==> config.mk <==
export PLATFORM = ihp-sg13g2
export DESIGN_NAME = memacc_hs_flat
export DESIGN_NICKNAME = d
export VERILOG_FILES = /design/src/rtl/memacc_pkg.sv /design/src/rtl/memacc_hs_if.sv /design/src/rtl/load_aligner.sv /design/src/rtl/memacc_hs.sv /design/src/flat_wrapper.sv
export SDC_FILE = /design/constraint.sdc
export NUM_CORES = 1
export LEC_CHECK = 0
export ABC_CLOCK_PERIOD_IN_PS = 1200
export BUFFER_PORTS_ARGS = -buffer_cell sg13g2_buf_2
export CORE_MARGIN = 24
export CORE_UTILIZATION = 53
export DETAILED_ROUTE_END_ITERATION = 8
export PLACE_DENSITY_LB_ADDON = 0.3
export SLEW_MARGIN = 30
export SYNTH_ARGS = -nofsm -noshare
export SYNTH_HDL_FRONTEND = slang
export SYNTH_SLANG_ARGS = --single-unit
export TNS_END_PERCENT = 10
==> constraint.sdc <==
create_clock -name clk -period 1.2 [get_ports clk]
set_input_delay 0.06 -clock clk [delete_from_list [all_inputs] [get_ports clk]]
set_output_delay 0.06 -clock clk [all_outputs]
set_load 0.01 [all_outputs]
==> src/rtl/memacc_pkg.sv <==
// rtl/memacc_pkg.sv - shared width codes, FSM state type and lane-mask helpers for memacc_hs
package memacc_pkg;

  // RISC-V load/store funct3 width codes
  localparam logic [2:0] F3_B  = 3'b000;
  localparam logic [2:0] F3_H  = 3'b001;
  localparam logic [2:0] F3_W  = 3'b010;
  localparam logic [2:0] F3_D  = 3'b011;
  localparam logic [2:0] F3_BU = 3'b100;
  localparam logic [2:0] F3_HU = 3'b101;
  localparam logic [2:0] F3_WU = 3'b110;

  typedef enum logic [0:0] {
    S_IDLE   = 1'b0,
    S_ACCESS = 1'b1
  } state_e;

  // Byte-enable mask for an access of the given width at byte offset off.
  // Computed for an 8-lane bus; narrower buses keep the low lanes, so a
  // misaligned access simply loses the lanes shifted past the top.
  function automatic logic [7:0] be_gen(input logic [2:0] width, input logic [2:0] off);
    logic [7:0] be;
    case (width[1:0])
      2'b00:   be = 8'h01 << off;
      2'b01:   be = 8'h03 << off;
      2'b10:   be = 8'h0F << off;
      default: be = 8'hFF;
    endcase
    return be;
  endfunction

  // True when the byte offset is not a multiple of the access size
  function automatic logic is_misaligned(input logic [2:0] width, input logic [2:0] off);
    logic mis;
    case (width[1:0])
      2'b00:   mis = 1'b0;
      2'b01:   mis = off[0];
      2'b10:   mis = |off[1:0];
      default: mis = |off;
    endcase
    return mis;
  endfunction

endpackage

==> src/rtl/memacc_hs_if.sv <==
// rtl/memacc_hs_if.sv - data-memory req/ack bus between memacc_hs and the memory
interface memacc_hs_if #(
  parameter int XLEN = 32
);
  logic              dmem_req;
  logic              dmem_we;
  logic [XLEN-1:0]   dmem_addr;
  logic [XLEN/8-1:0] dmem_be;
  logic [XLEN-1:0]   dmem_wdata;
  logic [XLEN-1:0]   dmem_rdata;
  logic              dmem_ack;

  modport master (
    output dmem_req, dmem_we, dmem_addr, dmem_be, dmem_wdata,
    input  dmem_rdata, dmem_ack
  );

  modport slave (
    input  dmem_req, dmem_we, dmem_addr, dmem_be, dmem_wdata,
    output dmem_rdata, dmem_ack
  );
endinterface

==> src/rtl/load_aligner.sv <==
// rtl/load_aligner.sv - shifts a read word down to its byte offset and sign/zero extends it
module load_aligner
  import memacc_pkg::*;
#(
  parameter  int XLEN  = 32,
  localparam int OFF_W = $clog2(XLEN / 8)
) (
  input  logic [XLEN-1:0]  rdata,
  input  logic [OFF_W-1:0] offset,
  input  logic [2:0]       width,
  output logic [XLEN-1:0]  result
);

  logic [XLEN-1:0] shifted;

  assign shifted = rdata >> {offset, 3'b000};

  // Extend the addressed field; D (and W on a 32-bit bus) is the shifted word itself
  always_comb begin
    result = shifted;
    case (width)
      F3_B:    result = XLEN'($signed(shifted[7:0]));
      F3_H:    result = XLEN'($signed(shifted[15:0]));
      F3_W:    result = XLEN'($signed(shifted[31:0]));
      F3_BU:   result = XLEN'(shifted[7:0]);
      F3_HU:   result = XLEN'(shifted[15:0]);
      F3_WU:   result = XLEN'(shifted[31:0]);
      default: result = shifted;
    endcase
  end

endmodule

==> src/rtl/memacc_hs.sv <==
// rtl/memacc_hs.sv - memory-access stage with req/ack data memory; optional MEMACC_MISALIGN_TRAP_EN
module memacc_hs
  import memacc_pkg::*;
#(
  parameter int XLEN    = 32,
  parameter int RADDR_W = 5,
  parameter int RES_W   = 2
) (
  input  logic               clk,
  input  logic               rst_n,
  input  logic               in_valid,
  output logic               in_ready,
  input  logic [XLEN-1:0]    next_pc_in,
  input  logic               rd_write_enable_in,
  input  logic [RADDR_W-1:0] rd_write_addr_in,
  input  logic [RES_W-1:0]   res_src_in,
  input  logic [XLEN-1:0]    exec_data_in,
  input  logic               mem_read_in,
  input  logic               mem_write_enable,
  input  logic [XLEN-1:0]    mem_write_data,
  input  logic [2:0]         mem_width,
  memacc_hs_if.master        dmem,
  output logic               out_valid,
  output logic [XLEN-1:0]    exec_data_out,
  output logic [XLEN-1:0]    mem_data_out,
  output logic [XLEN-1:0]    next_pc_out,
  output logic               rd_write_enable_out,
  output logic [RADDR_W-1:0] rd_write_addr_out,
`ifdef MEMACC_MISALIGN_TRAP_EN
  output logic               misalign_trap,
  output logic [XLEN-1:0]    misalign_addr,
`endif
  output logic [RES_W-1:0]   res_src_out
);

  localparam int BE_W  = XLEN / 8;
  localparam int OFF_W = $clog2(BE_W);

  state_e state_q, state_d;

  logic [OFF_W-1:0] in_off;
  logic             is_mem;
  logic             hold_load;
  logic             wb_load;
  logic             wb_from_mem;
  logic             trap_d;

  // Holding registers for the access in flight
  logic [XLEN-1:0]    hold_addr_q;
  logic               hold_we_q;
  logic [BE_W-1:0]    hold_be_q;
  logic [XLEN-1:0]    hold_wdata_q;
  logic [OFF_W-1:0]   hold_off_q;
  logic [2:0]         hold_width_q;
  logic [XLEN-1:0]    hold_exec_q;
  logic [XLEN-1:0]    hold_pc_q;
  logic               hold_rd_we_q;
  logic [RADDR_W-1:0] hold_rd_addr_q;
  logic [RES_W-1:0]   hold_res_q;

  // Writeback registers
  logic               out_valid_q;
  logic [XLEN-1:0]    exec_data_q;
  logic [XLEN-1:0]    mem_data_q;
  logic [XLEN-1:0]    next_pc_q;
  logic               rd_we_q;
  logic [RADDR_W-1:0] rd_addr_q;
  logic [RES_W-1:0]   res_src_q;
  logic               trap_q;
  logic [XLEN-1:0]    trap_addr_q;

  logic [XLEN-1:0]    load_res;

  assign in_off = exec_data_in[OFF_W-1:0];
  assign is_mem = mem_read_in | mem_write_enable;

  // State register; reset abandons any request in flight
  always_ff @(posedge clk or negedge rst_n) begin
    if (!rst_n) state_q <= S_IDLE;
    else        state_q <= state_d;
  end

  // Next state and load strobes for the holding/writeback registers
  always_comb begin
    state_d     = state_q;
    hold_load   = 1'b0;
    wb_load     = 1'b0;
    wb_from_mem = 1'b0;
    trap_d      = 1'b0;
    case (state_q)
      S_IDLE: begin
        if (in_valid) begin
          if (is_mem) begin
`ifdef MEMACC_MISALIGN_TRAP_EN
            if (is_misaligned(mem_width, 3'(in_off))) begin
              wb_load = 1'b1;
              trap_d  = 1'b1;
            end else begin
              hold_load = 1'b1;
              state_d   = S_ACCESS;
            end
`else
            hold_load = 1'b1;
            state_d   = S_ACCESS;
`endif
          end else begin
            wb_load = 1'b1;
          end
        end
      end
      S_ACCESS: begin
        if (dmem.dmem_ack) begin
          wb_from_mem = 1'b1;
          state_d     = S_IDLE;
        end
      end
      default: state_d = S_IDLE;
    endcase
  end

  // Capture the memory op so the bus stays stable for the whole wait
  always_ff @(posedge clk or negedge rst_n) begin
    if (!rst_n) begin
      hold_addr_q    <= '0;
      hold_we_q      <= 1'b0;
      hold_be_q      <= '0;
      hold_wdata_q   <= '0;
      hold_off_q     <= '0;
      hold_width_q   <= '0;
      hold_exec_q    <= '0;
      hold_pc_q      <= '0;
      hold_rd_we_q   <= 1'b0;
      hold_rd_addr_q <= '0;
      hold_res_q     <= '0;
    end else if (hold_load) begin
      hold_addr_q    <= {exec_data_in[XLEN-1:OFF_W], {OFF_W{1'b0}}};
      hold_we_q      <= mem_write_enable;
      hold_be_q      <= BE_W'(be_gen(mem_width, 3'(in_off)));
      hold_wdata_q   <= mem_write_data << {in_off, 3'b000};
      hold_off_q     <= in_off;
      hold_width_q   <= mem_width;
      hold_exec_q    <= exec_data_in;
      hold_pc_q      <= next_pc_in;
      hold_rd_we_q   <= rd_write_enable_in;
      hold_rd_addr_q <= rd_write_addr_in;
      hold_res_q     <= res_src_in;
    end
  end

  load_aligner #(.XLEN(XLEN)) u_load_aligner (
    .rdata  (dmem.dmem_rdata),
    .offset (hold_off_q),
    .width  (hold_width_q),
    .result (load_res)
  );

  // Writeback registers: pulse out_valid, hold data across bubbles
  always_ff @(posedge clk or negedge rst_n) begin
    if (!rst_n) begin
      out_valid_q <= 1'b0;
      exec_data_q <= '0;
      mem_data_q  <= '0;
      next_pc_q   <= '0;
      rd_we_q     <= 1'b0;
      rd_addr_q   <= '0;
      res_src_q   <= '0;
      trap_q      <= 1'b0;
      trap_addr_q <= '0;
    end else begin
      out_valid_q <= wb_load | wb_from_mem;
      trap_q      <= trap_d;
      if (trap_d) trap_addr_q <= exec_data_in;
      if (wb_load) begin
        exec_data_q <= exec_data_in;
        mem_data_q  <= '0;
        next_pc_q   <= next_pc_in;
        rd_we_q     <= rd_write_enable_in & ~trap_d;
        rd_addr_q   <= rd_write_addr_in;
        res_src_q   <= res_src_in;
      end else if (wb_from_mem) begin
        exec_data_q <= hold_exec_q;
        mem_data_q  <= hold_we_q ? '0 : load_res;
        next_pc_q   <= hold_pc_q;
        rd_we_q     <= hold_rd_we_q;
        rd_addr_q   <= hold_rd_addr_q;
        res_src_q   <= hold_res_q;
      end
    end
  end

  assign in_ready            = (state_q == S_IDLE);
  assign dmem.dmem_req       = (state_q == S_ACCESS);
  assign dmem.dmem_we        = hold_we_q;
  assign dmem.dmem_addr      = hold_addr_q;
  assign dmem.dmem_be        = hold_be_q;
  assign dmem.dmem_wdata     = hold_wdata_q;

  assign out_valid           = out_valid_q;
  assign exec_data_out       = exec_data_q;
  assign mem_data_out        = mem_data_q;
  assign next_pc_out         = next_pc_q;
  assign rd_write_enable_out = rd_we_q & out_valid_q;
  assign rd_write_addr_out   = rd_addr_q;
  assign res_src_out         = res_src_q;

`ifdef MEMACC_MISALIGN_TRAP_EN
  assign misalign_trap = trap_q;
  assign misalign_addr = trap_addr_q;
`else
  logic unused_trap;
  assign unused_trap = trap_q | (|trap_addr_q);
`endif

endmodule

==> src/flat_wrapper.sv <==
// flat-port wrapper written by rule: the top's interface ports become plain ports
module memacc_hs_flat import memacc_pkg::*;
#(
  parameter int XLEN    = 32,
  parameter int RADDR_W = 5,
  parameter int RES_W   = 2
)
  (clk, rst_n, in_valid, in_ready, next_pc_in, rd_write_enable_in, rd_write_addr_in, res_src_in, exec_data_in, mem_read_in, mem_write_enable, mem_write_data, mem_width, out_valid, exec_data_out, mem_data_out, next_pc_out, rd_write_enable_out, rd_write_addr_out, res_src_out, dmem_dmem_req, dmem_dmem_we, dmem_dmem_addr, dmem_dmem_be, dmem_dmem_wdata, dmem_dmem_rdata, dmem_dmem_ack);
  memacc_hs_if #(.XLEN(XLEN)) dmem_i ();
  input  logic clk;
  input  logic rst_n;
  input  logic in_valid;
  output logic in_ready;
  input  logic [XLEN-1:0] next_pc_in;
  input  logic rd_write_enable_in;
  input  logic [RADDR_W-1:0] rd_write_addr_in;
  input  logic [RES_W-1:0] res_src_in;
  input  logic [XLEN-1:0] exec_data_in;
  input  logic mem_read_in;
  input  logic mem_write_enable;
  input  logic [XLEN-1:0] mem_write_data;
  input  logic [2:0] mem_width;
  output logic out_valid;
  output logic [XLEN-1:0] exec_data_out;
  output logic [XLEN-1:0] mem_data_out;
  output logic [XLEN-1:0] next_pc_out;
  output logic rd_write_enable_out;
  output logic [RADDR_W-1:0] rd_write_addr_out;
  output logic [RES_W-1:0] res_src_out;
  output wire logic [$bits(dmem_i.dmem_req)-1:0] dmem_dmem_req;
  output wire logic [$bits(dmem_i.dmem_we)-1:0] dmem_dmem_we;
  output wire logic [$bits(dmem_i.dmem_addr)-1:0] dmem_dmem_addr;
  output wire logic [$bits(dmem_i.dmem_be)-1:0] dmem_dmem_be;
  output wire logic [$bits(dmem_i.dmem_wdata)-1:0] dmem_dmem_wdata;
  input wire logic [$bits(dmem_i.dmem_rdata)-1:0] dmem_dmem_rdata;
  input wire logic [$bits(dmem_i.dmem_ack)-1:0] dmem_dmem_ack;
  assign dmem_dmem_req = dmem_i.dmem_req;
  assign dmem_dmem_we = dmem_i.dmem_we;
  assign dmem_dmem_addr = dmem_i.dmem_addr;
  assign dmem_dmem_be = dmem_i.dmem_be;
  assign dmem_dmem_wdata = dmem_i.dmem_wdata;
  assign dmem_i.dmem_rdata = dmem_dmem_rdata;
  assign dmem_i.dmem_ack = dmem_dmem_ack;
  memacc_hs #(.XLEN(XLEN), .RADDR_W(RADDR_W), .RES_W(RES_W)) u_core (.clk(clk), .rst_n(rst_n), .in_valid(in_valid), .in_ready(in_ready), .next_pc_in(next_pc_in), .rd_write_enable_in(rd_write_enable_in), .rd_write_addr_in(rd_write_addr_in), .res_src_in(res_src_in), .exec_data_in(exec_data_in), .mem_read_in(mem_read_in), .mem_write_enable(mem_write_enable), .mem_write_data(mem_write_data), .mem_width(mem_width), .dmem(dmem_i), .out_valid(out_valid), .exec_data_out(exec_data_out), .mem_data_out(mem_data_out), .next_pc_out(next_pc_out), .rd_write_enable_out(rd_write_enable_out), .rd_write_addr_out(rd_write_addr_out), .res_src_out(res_src_out));
endmodule
# Word level (Yosys, flattened, before mapping)
# Cells that the tools add are included.
[word_totals] wordCells=61 regBits=250 input_bits=145 output_inout_bits=176
[classes] n_bitwise=4 shifts=5 n_reduce_logical=3 eq_ne=5 muxes=25
[op_table] op="$mux 32" count=7
[op_table] op="$pmux 32 s4" count=1
[op_table] op="$shl 32x5->32" count=1
[op_table] op="$shr 32x5->32" count=1
[op_table] op="$pmux 4 s3" count=1
[op_table] op="$mux 1" count=11
[op_table] op="$mux 5" count=2
[op_table] op="$eq 3x3->1 const B" count=2
[op_table] op="$mux 2" count=2
[op_table] op="$shl 1x2->4 const A" count=1
[op_table] op="$shl 2x2->4 const A" count=1
[op_table] op="$shl 4x2->4 const A" count=1
[op_table] op="$eq 3x1->1 const B" count=1
[op_table] op="$logic_not 3->1" count=1
[op_table] op="$eq 2x1->1 const B" count=1
[op_table] op="$eq 2x2->1 const B" count=1
[op_table] op="$logic_not 2->1" count=1
[op_table] op="$or 1x1->1" count=2
[op_table] op="$pmux 1 s2" count=1
[op_table] op="$reduce_bool 2->1" count=1
[op_table] op="$and 1x1->1" count=1
[op_table] op="$not 1->1" count=1

# Longest topological paths before layout
# Gate-level depths: netlist (run 1).
[depth] word_depth=5 ltp_mapped=8 mapped_depth_nobuf=4

# Cells and area by module
# From an unflattened synthesis (run 1), not the netlist that was laid out.
[unflattened] hier_cells=1156 hier_area_um2=21133.8
[by_module_without_submodules] mod="memacc_hs" seq_area_each_um2=10679.6 area_per_inst_um2=19852.9 instances=1 cells_per_inst=1027
[by_module_without_submodules] mod="load_aligner" seq_area_each_um2=0.0 area_per_inst_um2=1280.9 instances=1 cells_per_inst=129

# Worst setup path after synthesis (run 1)
# Ideal clock, no wire load.
[synth_timing] path_kind="register to register" start="register u_core.state_q (netlist: u_core.dmem.dmem_req)" end="register u_core.hold_exec_q[10]" path_stages_with_launch=7 period_less_slack_ns=0.971 setup_time_ns=0.122 t_arrival_ns=0.850 t_required_ns=1.078 setup_slack_ns=0.229 path_buffers=3 cell_sequence="dfrbpq_1 nor2b_2 nor2b_1 buf_2 buf_8 buf_8 mux2_1"
[synth_via] elab_chain_len=1
[synth_rtl] item="start: declaration" line="memacc_hs.sv:39" text="state_e state_q, state_d;"
[synth_rtl] item="start signal: assignment" line="memacc_hs.sv:80" text="else state_q <= state_d;"
[synth_rtl] item="$mux 1" line="memacc_hs.sv:90" text="case (state_q)"
[synth_rtl] item="end signal: assignment" line="memacc_hs.sv:142" text="hold_exec_q <= exec_data_in;"
[synth_rtl] item="end: declaration" line="memacc_hs.sv:55" text="logic [XLEN-1:0] hold_exec_q;"
# Every way passes these cells.
# A chain may end at the register's enable or synchronous reset.

# Worst setup path in the final report (run 1)
[layout_timing] start="input mem_write_enable" end="register u_core.exec_data_q[21] (netlist: u_core.exec_data_out[21])"
[layout_via] elab_chain_len=5 word_cells_on_any_way=6 classes_between="mux (4); bitwise (1); reduce/logical (1)"
[layout_rtl] item="start: declaration" line="flat_wrapper.sv:20" text="input logic mem_write_enable;"
[layout_rtl] item="$or 1x1->1 (*)" line="memacc_hs.sv:75" text="assign is_mem = mem_read_in | mem_write_enable;"
[layout_rtl] item="$mux 1 (*)" line="memacc_hs.sv:93" text="if (is_mem) begin"
[layout_rtl] item="$mux 1 (*)" line="memacc_hs.sv:92" text="if (in_valid) begin"
[layout_rtl] item="$mux 1 (*)" line="memacc_hs.sv:90"
[layout_rtl] item="$mux 32 / $reduce_bool 2->1 (equally long branches)"
[layout_rtl] item="end signal: assignment" line="memacc_hs.sv:174" text="exec_data_q <= exec_data_in;"
[layout_rtl] item="end signal: assignment" line="memacc_hs.sv:181" text="exec_data_q <= hold_exec_q;"
[layout_rtl] item="end: declaration" line="memacc_hs.sv:63" text="logic [XLEN-1:0] exec_data_q;"
# Mark *: on every way between the ends. The rest lies on a longest branch, timed or not.

==> metrics.md, run 1 <==
| Metric | Value |
|---|---|
| Status | completed |
| Synth area leaders | dfrbpq_1, mux2_1, a22oi_1 |
| TritonRoute pass-1 iters | 5 |
| Simple-Gate Fraction of Synth Area | 6.01% |
| Largest net degree at the start of global routing | 9 |
| PwrDens | 953 mW/mm^2 |
| Hold slack | 17.9 ps |
| Post-Place Cell Area | 0.0215 sq mm |
| Hold Path Class | in -> reg |
| Final ANT Viol Nets | 0 |
| Initial Util | 54.1% |
| Gr ovfl total | 0 |
| CP arrival | 1350 ps |
| Yosys Warn Count | 1 |
| Area growth, synth to finish | 35.2% |
| Max-slew headroom | 87.3% |
| Critical R2R Capture | u_core.mem_data_out[19] |
| Initial antenna violation count | 0 |
| Post-synthesis compound-gate area fraction | 14.3% |
| Global-route wire length before repair | 71.1 mm |
| CTS clk-pin slew, worst paths | 30 ps |
| Number of setup violations in the final report | 0 |
| Post-synthesis mux area share | 12.3% |
| Input/output buffers | 318 |
| Clk sinks | 218 |
| Least-Margin Pin Slew | 319 ps |
| Crit-path max FO | 7 |
| End point of the critical path | u_core.exec_data_out[21] |
| Fin crit period | 1180 ps |
| GRT Metal2 Usage | 29.0% |
| Clock Latency Late Sink | 300 ps |
| Post-Place Cells | 1306 |
| Max cap viols | 0 |
| Ratio of cells with drive above 1 in the final layout | 29.5% |
| Combinational fraction of design power | 19.5% |
| Vias post-DR | 8799 |
| R2r startpoint | u_core.dmem.dmem_req |
| Hold Vio Cnt, Final | 0 |
| Area share of the largest cell type after synthesis | 58.7% |
| Routed WL per cell | 33.3 um |
| GR Metal3 Demand/Resource | 17.4% |
| H-Tree Depth | 2 |
| Reg power frac | 55.5% |
| Max Clock Skew | 6.28 ps |
| CTS tree | built |
| GR Layer Usage Metal4 | 0.504% |
| VDD IR max | 0.0170 V |
| Tap Count | 0 |
| Vias per cell | 6.11 |
| Leakage power | 808 nW |
| Nets | 1585 |
| Global placer's final weighted congestion | 0.591 |
| Max Freq | 850 MHz |
| Tot Pwr | 23.4 mW |
| Int Pwr | 18.4 mW |
| Ant. Diodes | 0 |
| Seq cells post-synth | 218 |
| Mapped Cells | 918 |
| Switching power | 5.05 mW |
| Crit start category | primary input |
| Switch share | 21.5% |
| Total CTS buffers | 33 |
| DRC | 0 |
| Tcrit/Tclk final | 98.0% |
| Io pins | 321 |
| Full die area | 0.0544 sq mm |
| Mean post-synth cell area | 19.8 sq um |
| Post-synthesis xor/xnor area fraction | 0% |
| Setup bufs post-CTS | 0 |
| Crit-path max cell delay | 380 ps |
| Via count of the first global-routing pass | 9221 |
| Max-fanout violation count | 0 |
| DP Wirelength | 35.4 mm |
| Worst Path Required | 1370 ps |
| WL final | 48.0 mm |
| DIE HEIGHT | 233 um |
| Largest family of logic cells by synthesized area | compound AO/OA/AOI/OAI gates |
| Core area | 0.0336 sq mm |
| Critical path's most frequent cell | buf_2 |
| Crit end category | flop |
| GRT busiest layer | Metal2 |
| Row count | 48 |
| Sequential share of the synthesized area | 58.7% |
| RSZ-0062 raised after global routing | true |
| Cells along the critical path | dlygate4sd3_1 -> buf_2 -> nor2_1 -> a21oi_2 -> inv_4 -> buf_2 -> buf_1 -> o21ai_1 |
| Die Wd | 233 um |
| WS Path Type | in -> reg |
| CP max stage cell | dlygate4sd3_1 |
| Flop-to-flop setup slack | 80 ps |
| Root Buffer | buf_8 |
| Synth area leader | dfrbpq_1 |
| Max Root-Sink Buffers | 3 |
| Clock share of power | 25.0% |
| Final std cell area, no fill | 0.0246 sq mm |
| 1st-iter DRT viols | 637 |
| Max-slew violations | 0 |
| Yosys cell types | 29 |
| Worst reg-to-reg path cell count | 5 |
| Post-synthesis cell area | 0.0182 sq mm |
| Non-Filler Instances | 1439 |
| Crit path from | mem_write_enable |
| Total GRT Usage | 11.4% |
==> power by group through the flow <==
stage	clock network (mW)	logic [mW]	registers [mW]
finish	5.85	4.57	13.0
global route	6.13	4.97	13.2
CTS	5.85	4.52	13.0
detailed placement	0	4.27	13.0
global placement	0	4.20	13.0
floorplan	0	2.06	13.1
==> layer usage <==
metal / vias up / wire (um)
Metal1: 4386 / -
Metal2: 4187 / 25600
Metal3: 226 / 20800
Metal4: 0 / 1620
Metal5: - / 0
==> Yosys cell counts <==
| cell type | number |
|---|---|
| o21ai_1 | 115 |
| nor4_2 | 1 |
| or2_1 | 1 |
| inv_1 | 88 |
| nor2b_1 | 19 |
| and2_1 | 13 |
| nand3b_1 | 2 |
| a21oi_1 | 29 |
| a21o_1 | 18 |
| buf_1 | 44 |
| nor2b_2 | 1 |
| dfrbpq_1 | 218 |
| a22oi_1 | 97 |
| buf_16 | 2 |
| mux4_1 | 2 |
| buf_8 | 10 |
| inv_4 | 1 |
| nand2b_1 | 1 |
| nand2_1 | 50 |
| a221oi_1 | 1 |
| nor2_2 | 1 |
| nor2_1 | 15 |
| buf_2 | 34 |
| mux2_1 | 119 |
| nor3_2 | 1 |
| tielo | 1 |
| nand3_1 | 8 |
| buf_4 | 9 |
| nor3_1 | 17 |
==> final cells by class <==
| cell class | instances | area (sq um) |
|---|---|---|
| multi-input cells | 511 | 5950 |
| repair buffers | 585 | 6030 |
| clock buffers | 34 | 1430 |
| tie cells | 2 | 14.5 |
| flip-flops and latches | 218 | 10700 |
| fillers | 1321 | 9020 |
| inverters | 89 | 490 |
==> kinds of logic (layout without fill, tap and decap cells) <==
| logic type | count (synthesis) | in the layout |
|---|---|---|
| buffers and inverters | 188 | 708 |
| flip-flops | 218 | 218 |
| other | 1 | 2 |
| AND/OR/NAND/NOR | 130 | 130 |
| multiplexers | 121 | 121 |
| AO/OA/AOI/OAI | 260 | 260 |
==> worst min path at each step <==
| stage | start | depth (start not counted) | end | slack, ps |
|---|---|---|---|---|
| floorplan | dmem_dmem_ack | 1 | u_core.dmem.dmem_req | 130 |
| global placement | mem_write_data[3] | 3 | u_core.dmem.dmem_wdata[3] | 240 |
| detailed placement | mem_write_data[6] | 3 | u_core.dmem.dmem_wdata[6] | 250 |
| CTS | mem_write_data[11] | 3 | u_core.dmem.dmem_wdata[19] | 9 |
| global route | mem_write_data[11] | 3 | u_core.dmem.dmem_wdata[19] | 20 |
| finish | mem_write_data[11] | 3 | u_core.dmem.dmem_wdata[19] | 20 |
==> through the flow <==
stage                     setup TNS [ps]  setup slack [ps]  utilization (%)
after floorplan                        0               229                -
after global placement                 0              86.6             63.9
after detailed placement               0              59.5             63.9
after CTS                              0             0.132             73.0
after global routing                -361             -41.8             73.2
final                                  0              23.8             73.2
==> layout by cell type, fill, tap and decap left out, types with 2 or more instances in the layout <==
| master | Yosys | final |
|---|---|---|
| buf_2 | 34 | 362 |
| buf_16 | 2 | 29 |
| nand3b_1 | 2 | 2 |
| nor2b_2 | 1 | 2 |
| mux4_1 | 2 | 2 |
| o21ai_1 | 115 | 115 |
| mux2_1 | 119 | 119 |
| dlygate4sd3_1 | 0 | 99 |
| nand2_1 | 50 | 50 |
| nor3_1 | 17 | 17 |
| inv_1 | 88 | 88 |
| nor2_1 | 15 | 15 |
| tielo | 1 | 2 |
| a21o_1 | 18 | 18 |
| a21oi_1 | 29 | 28 |
| nand3_1 | 8 | 8 |
| dfrbpq_1 | 218 | 218 |
| buf_1 | 44 | 105 |
| buf_8 | 10 | 15 |
| nor2b_1 | 19 | 18 |
| and2_1 | 13 | 12 |
| a22oi_1 | 97 | 97 |
| buf_4 | 9 | 9 |
==> timing repair <==
action	CTS	global route
hold endpoints to repair	166	0
hold buffers	99	0
resized for setup	0	22
setup endpoints to repair	0	86
==> sequential cells by signal, summed over array words and instances, names as in the netlist <==
| signal | cells |
|---|---|
| u_core.dmem.dmem_be | 4 |
| u_core.hold_res_q | 2 |
| u_core.dmem.dmem_req | 1 |
| u_core.hold_exec_q | 30 |
| u_core.res_src_out | 2 |
| u_core.hold_pc_q | 32 |
| u_core.next_pc_out | 32 |
| u_core.exec_data_out | 32 |
| u_core.hold_rd_addr_q | 5 |
| u_core.dmem.dmem_we | 1 |
| u_core.out_valid | 1 |
| u_core.dmem.dmem_addr | 1 |
| u_core.hold_width_q | 3 |
| u_core.rd_write_addr_out | 5 |
| u_core.hold_rd_we_q | 1 |
| u_core.rd_we_q | 1 |
| u_core.hold_off_q | 1 |
| u_core.mem_data_out | 32 |
| u_core.dmem.dmem_wdata | 32 |
==> worst max-delay path: cells and delay by family <==
| kind | cells | cell delay [ps] |
|---|---|---|
| compound gates | 2 | 250 |
| simple gates | 1 | 160 |
| buf+inv | 5 | 870 |
Power figures use the tool's default switching activity.
==> run 2, diff against run 1 <==
--- a/config.mk
+++ b/config.mk
@@ -11,6 +11,7 @@
 export CORE_UTILIZATION = 53
 export DETAILED_ROUTE_END_ITERATION = 8
 export PLACE_DENSITY_LB_ADDON = 0.3
+export RECOVER_POWER = 50
 export SLEW_MARGIN = 30
 export SYNTH_ARGS = -nofsm -noshare
 export SYNTH_HDL_FRONTEND = slang
==> run 2 against run 1 <==
Compared with the run above:
- core utilization is 0.58 points lower
- critical endpoint is now u_core.next_pc_out[19]
- sequential power is essentially flat
- first-iteration DRC count grew 2.4%
- clock skew is essentially flat
- via count up 0.15%
- flip-flop and latch count unchanged
- highest routed layer unchanged
==> metrics.md, run 2 (synthesis results as in run 1) <==
| Metric | Value |
|---|---|
| Combinational fraction of design power | 19.0% (-0.5 points) |
| End point of the critical path | u_core.next_pc_out[19] |
| Root Buffer | buf_8 |
| Worst reg-to-reg path cell count | 5 (unchanged) |
| Clock share of power | 25.1% (about the same) |
| Total GRT Usage | 11.4% (unchanged) |
| VDD IR max | 0.0171 V (+1.1%) |
| Max Clock Skew | 6.31 ps (+0.0304 ps) |
| Hold Path Class | in -> reg |
| Nets | 1585 (unchanged) |
| Switch share | 21.6% (+0.10 points) |
| Total CTS buffers | 33 (unchanged) |
| Area growth, synth to finish | 34.1% |
| Max-fanout violation count | 0 (unchanged) |
| Max Root-Sink Buffers | 3 (unchanged) |
| Tcrit/Tclk final | 98.6% (+0.56 points) |
| Via count of the first global-routing pass | 9221 (unchanged) |
| 1st-iter DRT viols | 652 (+2.4%) |
| H-Tree Depth | 2 (unchanged) |
| Tap Count | 0 (unchanged) |
| Die Wd | 233 um (unchanged) |
| Max cap viols | 0 (unchanged) |
| CP arrival | 1340 ps (about the same) |
| Io pins | 321 (unchanged) |
| Ant. Diodes | 0 (unchanged) |
| Max Freq | 845 MHz (-0.57%) |
| Input/output buffers | 318 (unchanged) |
| Crit path from | mem_write_enable |
| Ratio of cells with drive above 1 in the final layout | 23.7% (-5.8 points) |
| Final ANT Viol Nets | 0 (unchanged) |
| Crit end category | flop |
| Global-route wire length before repair | 71.1 mm (unchanged) |
| Fill cell count | 1374 (+4.0%) |
| Clk sinks | 218 (unchanged) |
| Vias per cell | 6.12 (+0.15%) |
| Clock Latency Late Sink | 300 ps (about the same) |
| Routed WL per cell | 33.3 um (-0.22%) |
| Fin crit period | 1180 ps (+6.77 ps) |
| Status | completed |
| Leakage power | 805 nW (-0.31%) |
| Post-Place Cell Area | 0.0215 sq mm (unchanged) |
| WS Path Type | in -> reg |
| Full die area | 0.0544 sq mm (unchanged) |
| CTS clk-pin slew, worst paths | 30 ps (about the same) |
| Switching power | 5.04 mW (-0.14%) |
| Worst Path Required | 1360 ps (about the same) |
| Tot Pwr | 23.3 mW (-0.61%) |
| Number of setup violations in the final report | 0 (unchanged) |
| Max-slew headroom | 87.2% (about the same) |
| Initial Util | 54.1% (unchanged) |
| Critical R2R Capture | u_core.mem_data_out[19] |
| Reg power frac | 55.8% (+0.3 points) |
| R2r startpoint | u_core.hold_width_q[0] |
| Initial antenna violation count | 0 (unchanged) |
| Vias post-DR | 8812 (+0.15%) |
| RSZ-0062 raised after global routing | true |
| Core area | 0.0336 sq mm (unchanged) |
| Crit start category | primary input |
| DP Wirelength | 35.4 mm (unchanged) |
| Largest net degree at the start of global routing | 9 (unchanged) |
| Hold slack | 26.6 ps (+8.69 ps) |
| WL final | 47.9 mm (-0.22%) |
| Setup WS post-layout | 17.0 ps (-6.77 ps) |
| PwrDens | 955 mW/mm^2 (+0.18%) |
| Commonest non-fill, non-tap cells in the layout | buf_2, dfrbpq_1, buf_1 |
| Hold Vio Cnt, Final | 0 (unchanged) |
| Least-Margin Pin Slew | 321 ps (+2.10 ps) |
| Gr ovfl total | 0 (unchanged) |
| Int Pwr | 18.3 mW (-0.74%) |
| DIE HEIGHT | 233 um (unchanged) |
| Crit-path max FO | 6 (-1) |
| DRC | 0 (unchanged) |
| Final std cell area, no fill | 0.0244 sq mm (-0.79%) |
| Global placer's final weighted congestion | 0.591 (unchanged) |
| TritonRoute pass-1 iters | 4 (-1) |
| Most common cell after layout, fill and taps aside | buf_2 |
| Dpl ws | 59.5 ps (unchanged) |
| CTS tree | built |
| Flop-to-flop setup slack | 80 ps (about the same) |
| Row count | 48 (unchanged) |
| Max-slew violations | 0 (unchanged) |
==> run 2: layer usage <==
| layer | global-route usage (%) | vias to the layer above | wire length (um) |
|---|---|---|---|
| Metal1 | - | 4388 | - |
| Metal5 | 0 | - | 0 |
| Metal4 | 0.504 | 0 | 1640 |
| Metal2 | 29.0 | 4199 | 25500 |
| Metal3 | 17.4 | 225 | 20800 |
==> run 2: worst max-delay path, cell delays in order <==
cell and delay (ps):
dlygate4sd3_1 390, buf_2 90, nor2_1 160, and2_2 180
buf_8 90, buf_2 90, buf_2 120, a22oi_1 90
o21ai_1 70
==> run 2: final cells by class <==
class	count	area (sq um)	area share [%]
sequential	218	10700	43.8
multi-input combinational	511	5950	24.4
timing repair buffer	585	5840	23.9
clock buffer	34	1430	5.87
inverter	89	490	2.01
tie	2	14.5	0.0595
==> run 2: power by group through the flow <==
stage	Clock [mW]	Combinational, mW	Sequential (mW)
floorplan	0	2.06	13.1
global placement	0	4.20	13.0
detailed placement	0	4.27	13.0
CTS	5.85	4.52	13.0
global route	6.13	4.84	13.1
finish	5.86	4.43	13.0
==> run 2: worst min path at each step <==
stage	startpoint	endpoint	cells after the start
after CTS	mem_write_data[11]	u_core.dmem.dmem_wdata[19]	3
after global routing	mem_write_data[11]	u_core.dmem.dmem_wdata[19]	3
after detailed placement	mem_write_data[6]	u_core.dmem.dmem_wdata[6]	3
after global placement	mem_write_data[3]	u_core.dmem.dmem_wdata[3]	3
after floorplan	dmem_dmem_ack	u_core.dmem.dmem_req	1
final	mem_write_data[11]	u_core.dmem.dmem_wdata[19]	3
==> run 2: repair_timing <==
item | in CTS | in global routing
setup buffers | 0 | 0
hold endpoints to repair | 166 | 0
resized for setup | 0 | 22
hold buffers | 99 | 0
setup endpoints to repair | 0 | 86
==> run 2: metrics by stage <==
| stage | TNS (ps) | util [%] | instances |
|---|---|---|---|
| floorplan | 0 | - | 919 |
| global placement | 0 | 63.9 | 1306 |
| detailed placement | 0 | 63.9 | 1306 |
| CTS | 0 | 73.0 | 1439 |
| global route | -361 | 72.6 | 1439 |
| finish | 0 | 72.6 | 1439 |
==> run 3, diff against run 2 <==
--- a/config.mk
+++ b/config.mk
@@ -5,6 +5,7 @@
 export SDC_FILE = /design/constraint.sdc
 export NUM_CORES = 1
 export LEC_CHECK = 0
+export ABC_AREA = 1
 export ABC_CLOCK_PERIOD_IN_PS = 1200
 export BUFFER_PORTS_ARGS = -buffer_cell sg13g2_buf_2
 export CORE_MARGIN = 24
==> run 3 against run 2 <==
Compared with the run above:
- die area rose by 3.0%
- total power rose by 0.60%
- clock power barely moved
- setup slack improved by 74 ps
- register-to-register slack barely moved
- largest power group unchanged
==> metrics.md, run 3 <==
| Metric | Value |
|---|---|
| Least-Margin Pin Slew | 299 ps (-22.5 ps) |
| Max-slew violations | 0 (unchanged) |
| Die Wd | 237 um (+1.5%) |
| Worst Hold End | u_core.dmem.dmem_wdata[27] |
| Worst reg-to-reg path cell count | 8 (+3) |
| CP arrival | 1270 ps (-70 ps) |
| Dpl ws | -30.8 ps (-90.3 ps) |
| Worst Path Required | 1360 ps (about the same) |
| Number of setup violations in the final report | 0 (unchanged) |
| Count leader, synth | dfrbpq_1 |
| Final ANT Viol Nets | 0 (unchanged) |
| Combinational fraction of design power | 19.3% (+0.3 points) |
| Fill cell count | 1539 (+12%) |
| Global placer's final weighted congestion | 0.597 (+1.0%) |
| Critical R2R Capture | u_core.mem_data_out[0] |
| Max cap viols | 0 (unchanged) |
| Vias per cell | 6.08 (-0.64%) |
| Yosys cell types | 28 (-3.4%) |
| Gr ovfl total | 0 (unchanged) |
| Metal4 WL | 1.87 mm (+14%) |
| WS Path Type | reg -> reg |
| Mapped Cells | 1044 (+14%) |
| Commonest non-fill, non-tap cells in the layout | buf_2, dfrbpq_1, buf_1 |
| Post-synthesis cell area | 0.0189 sq mm (+3.8%) |
| CP max stage cell | dfrbpq_1 |
| Area share of the largest cell type after synthesis | 56.6% (-2.1 points) |
| Cells along the critical path | nor2b_2 -> nand2_2 -> inv_4 -> nor2_2 -> buf_4 -> buf_2 -> nand2_1 -> o21ai_1 |
| Ant. Diodes | 0 (unchanged) |
| Leakage power | 852 nW (+5.8%) |
| DIE HEIGHT | 237 um (+1.5%) |
| Most common cell after layout, fill and taps aside | buf_2 |
| R2r startpoint | u_core.dmem.dmem_req |
| Crit-path max cell delay | 210 ps (-180 ps) |
| Switch share | 22.6% (+0.93 points) |
| Post-Place Cells | 1429 (+9.4%) |
| Crit path max-delay family | buffers and inverters |
| Crit end category | flop |
| H-Tree Depth | 2 (unchanged) |
| Initial Util | 54.0% (-0.091 points) |
| Max-slew headroom | 88.1% (+0.90 points) |
| Switching power | 5.29 mW (+4.9%) |
| Hold path cells | 4 (+1) |
| Routed WL per cell | 32.4 um (-2.6%) |
| Setup WS post-layout | 91.2 ps (+74.2 ps) |
| Mean post-synth cell area | 18.1 sq um (-8.8%) |
| Area growth, synth to finish | 30.9% |
| TritonRoute pass-1 iters | 5 (+1) |
| Max-fanout violation count | 0 (unchanged) |
| RSZ-0062 raised after global routing | true |
| Commonest cells post-synth | dfrbpq_1, nand2_1, o21ai_1 |
| Hold Vio Cnt, Final | 0 (unchanged) |
| Max Freq | 902 MHz (+6.7%) |
| DRC | 0 (unchanged) |
| DR WL Metal3 | 22.5 mm (+8.6%) |
| Total GRT Usage | 11.6% (+0.19 points) |
| Largest net degree at the start of global routing | 9 (unchanged) |
| WL final | 50.5 mm (+5.4%) |
| DP Wirelength | 37.2 mm (+5.0%) |
| Post-Place Cell Area | 0.0220 sq mm (+2.4%) |
| Reg power frac | 55.6% (-0.2 points) |
| Synth area leader | dfrbpq_1 |
| Final std cell area, no fill | 0.0247 sq mm (+1.3%) |
| Non-Filler Instances | 1557 (+8.2%) |
| Status | completed |
| Flop-to-flop setup slack | 90 ps (about the same) |
| Clock Latency Late Sink | 300 ps (about the same) |
| Ratio of cells with drive above 1 in the final layout | 22.8% (-0.90 points) |
| Int Pwr | 18.1 mW (-0.60%) |
| Io pins | 321 (unchanged) |
| Nets | 1703 (+7.4%) |
| Hold path startpoint | mem_write_data[27] |
| Vias post-DR | 9474 (+7.5%) |
| Clk sinks | 218 (unchanged) |
| Max Root-Sink Buffers | 3 (unchanged) |
| PwrDens | 948 mW/mm^2 (-0.68%) |
| Clock share of power | 25.1% (about the same) |
| Yosys Warn Count | 1 (unchanged) |
| Tcrit/Tclk final | 92.4% (-6.2 points) |
| Tap Count | 0 (unchanged) |
| Total CTS buffers | 33 (unchanged) |
| Max Used Layer | Metal4 |
| Crit start category | flop |
| Input/output buffers | 318 (unchanged) |
| 1st-iter DRT viols | 677 (+3.8%) |
| Initial antenna violation count | 0 (unchanged) |
| Hold Path Class | in -> reg |
| VDD IR max | 0.0151 V (-12%) |
| Via count of the first global-routing pass | 9734 (+5.6%) |
| Sequential share of the synthesized area | 56.6% (-2.1 points) |
| Synth area leaders | dfrbpq_1, mux2_1, o21ai_1 |
| CTS clk-pin slew, worst paths | 30 ps (about the same) |
| Primary FF master, synth | dfrbpq_1 |
| Root Buffer | buf_8 |
| Metal2 wire length | 26.0 mm (+2.3%) |
| Row count | 49 (+2.1%) |
| CP bufs+invs | 3 (-2) |
| CTS tree | built |
| Core area | 0.0349 sq mm (+3.9%) |
| Fin crit period | 1110 ps (-74.2 ps) |
| Full die area | 0.0560 sq mm (+3.0%) |
| Global-route wire length before repair | 74.1 mm (+4.1%) |
| Max Clock Skew | 4.62 ps (-1.70 ps) |
| Crit-path max FO | 8 (+2) |
| Seq cells post-synth | 218 (unchanged) |
[run 3: changes by cell type in the layout (fill, tap and decap cells not counted), moves of 20 or more]
| cell | before | now |
|---|---|---|
| nand3_1 | 8 | 55 |
| buf_2 | 282 | 256 |
| nand2b_1 | 0 | 37 |
| nand2_1 | 50 | 148 |
| mux2_1 | 119 | 82 |
| nand2_2 | 0 | 24 |
| buf_1 | 188 | 208 |
| a22oi_1 | 97 | 62 |
[run 3: final cells by class]
cell class	instances	area [sq um]	area share, %
multi-input cells	624	6300	25.5
clock buffers	34	1430	5.80
flip-flops and latches	218	10700	43.2
inverters	104	615	2.49
repair buffers	575	5680	23.0
tie cells	2	14.5	0.0587
[run 3: worst max path at each step]
stage                    startpoint                           to  slack (ps)  cells past startpoint
6_report       u_core.dmem.dmem_req       u_core.mem_data_out[0]          90                      8
3_3_place_gp   u_core.dmem.dmem_req       u_core.next_pc_out[23]          80                      7
3_5_place_dp       mem_write_enable         u_core.hold_pc_q[17]         -30                      8
4_1_cts        u_core.hold_off_q[0]      u_core.mem_data_out[20]          30                      7
2_1_floorplan  u_core.hold_off_q[0]      u_core.mem_data_out[24]         270                      8
5_1_grt        u_core.dmem.dmem_req  u_core.rd_write_addr_out[0]          -8                      8
[run 3: logic make-up after synthesis]
family                 Yosys count  share of synthesized area [%]
AND/OR/NAND/NOR                315                           13.7
AO/OA/AOI/OAI                  227                           11.7
flip-flops                     218                           56.6
buffers and inverters          201                           10.1
multiplexers                    82                           7.88
other                            1                         0.0384
[run 3: power groups by stage]
stage,Combinational [mW],Clock (mW),Sequential [mW]
2_1_floorplan,2.22,0,13.1
6_report,4.53,5.88,13.0
3_3_place_gp,4.37,0,13.0
5_1_grt,4.96,6.15,13.2
3_5_place_dp,4.44,0,13.0
4_1_cts,4.67,5.88,13.0
[run 3: layer usage]
layer   track usage [%]  vias up
Metal4            0.470        0
Metal1                -     4656
Metal5                0        -
Metal2             29.1     4534
Metal3             18.0      284
[run 3: timing repair]
item,in CTS,in global routing
gates resized for setup,0,6
setup buffers,0,0
hold endpoints to repair,164,0
endpoints found under the setup margin,0,32
hold buffers,94,0
[run 3: worst reg2reg max path: stages (launching register included)]
cell and delay (ps):
dfrbpq_1 210, nor2b_2 50, nand2_2 40, inv_4 40, nor2_2 180, buf_4 180, buf_2 150, nand2_1 70
o21ai_1 50
[run 3: stage by stage]
step	util [%]	hold WS, ps	setup TNS (ps)	total power, mW
global placement	62.9	205	0	17.4
floorplan	-	134	0	15.3
global route	70.7	11.4	-8.07	24.3
detailed placement	63.0	210	-30.8	17.5
finish	70.7	24.3	0	23.4
CTS	71.5	2.95	0	23.5
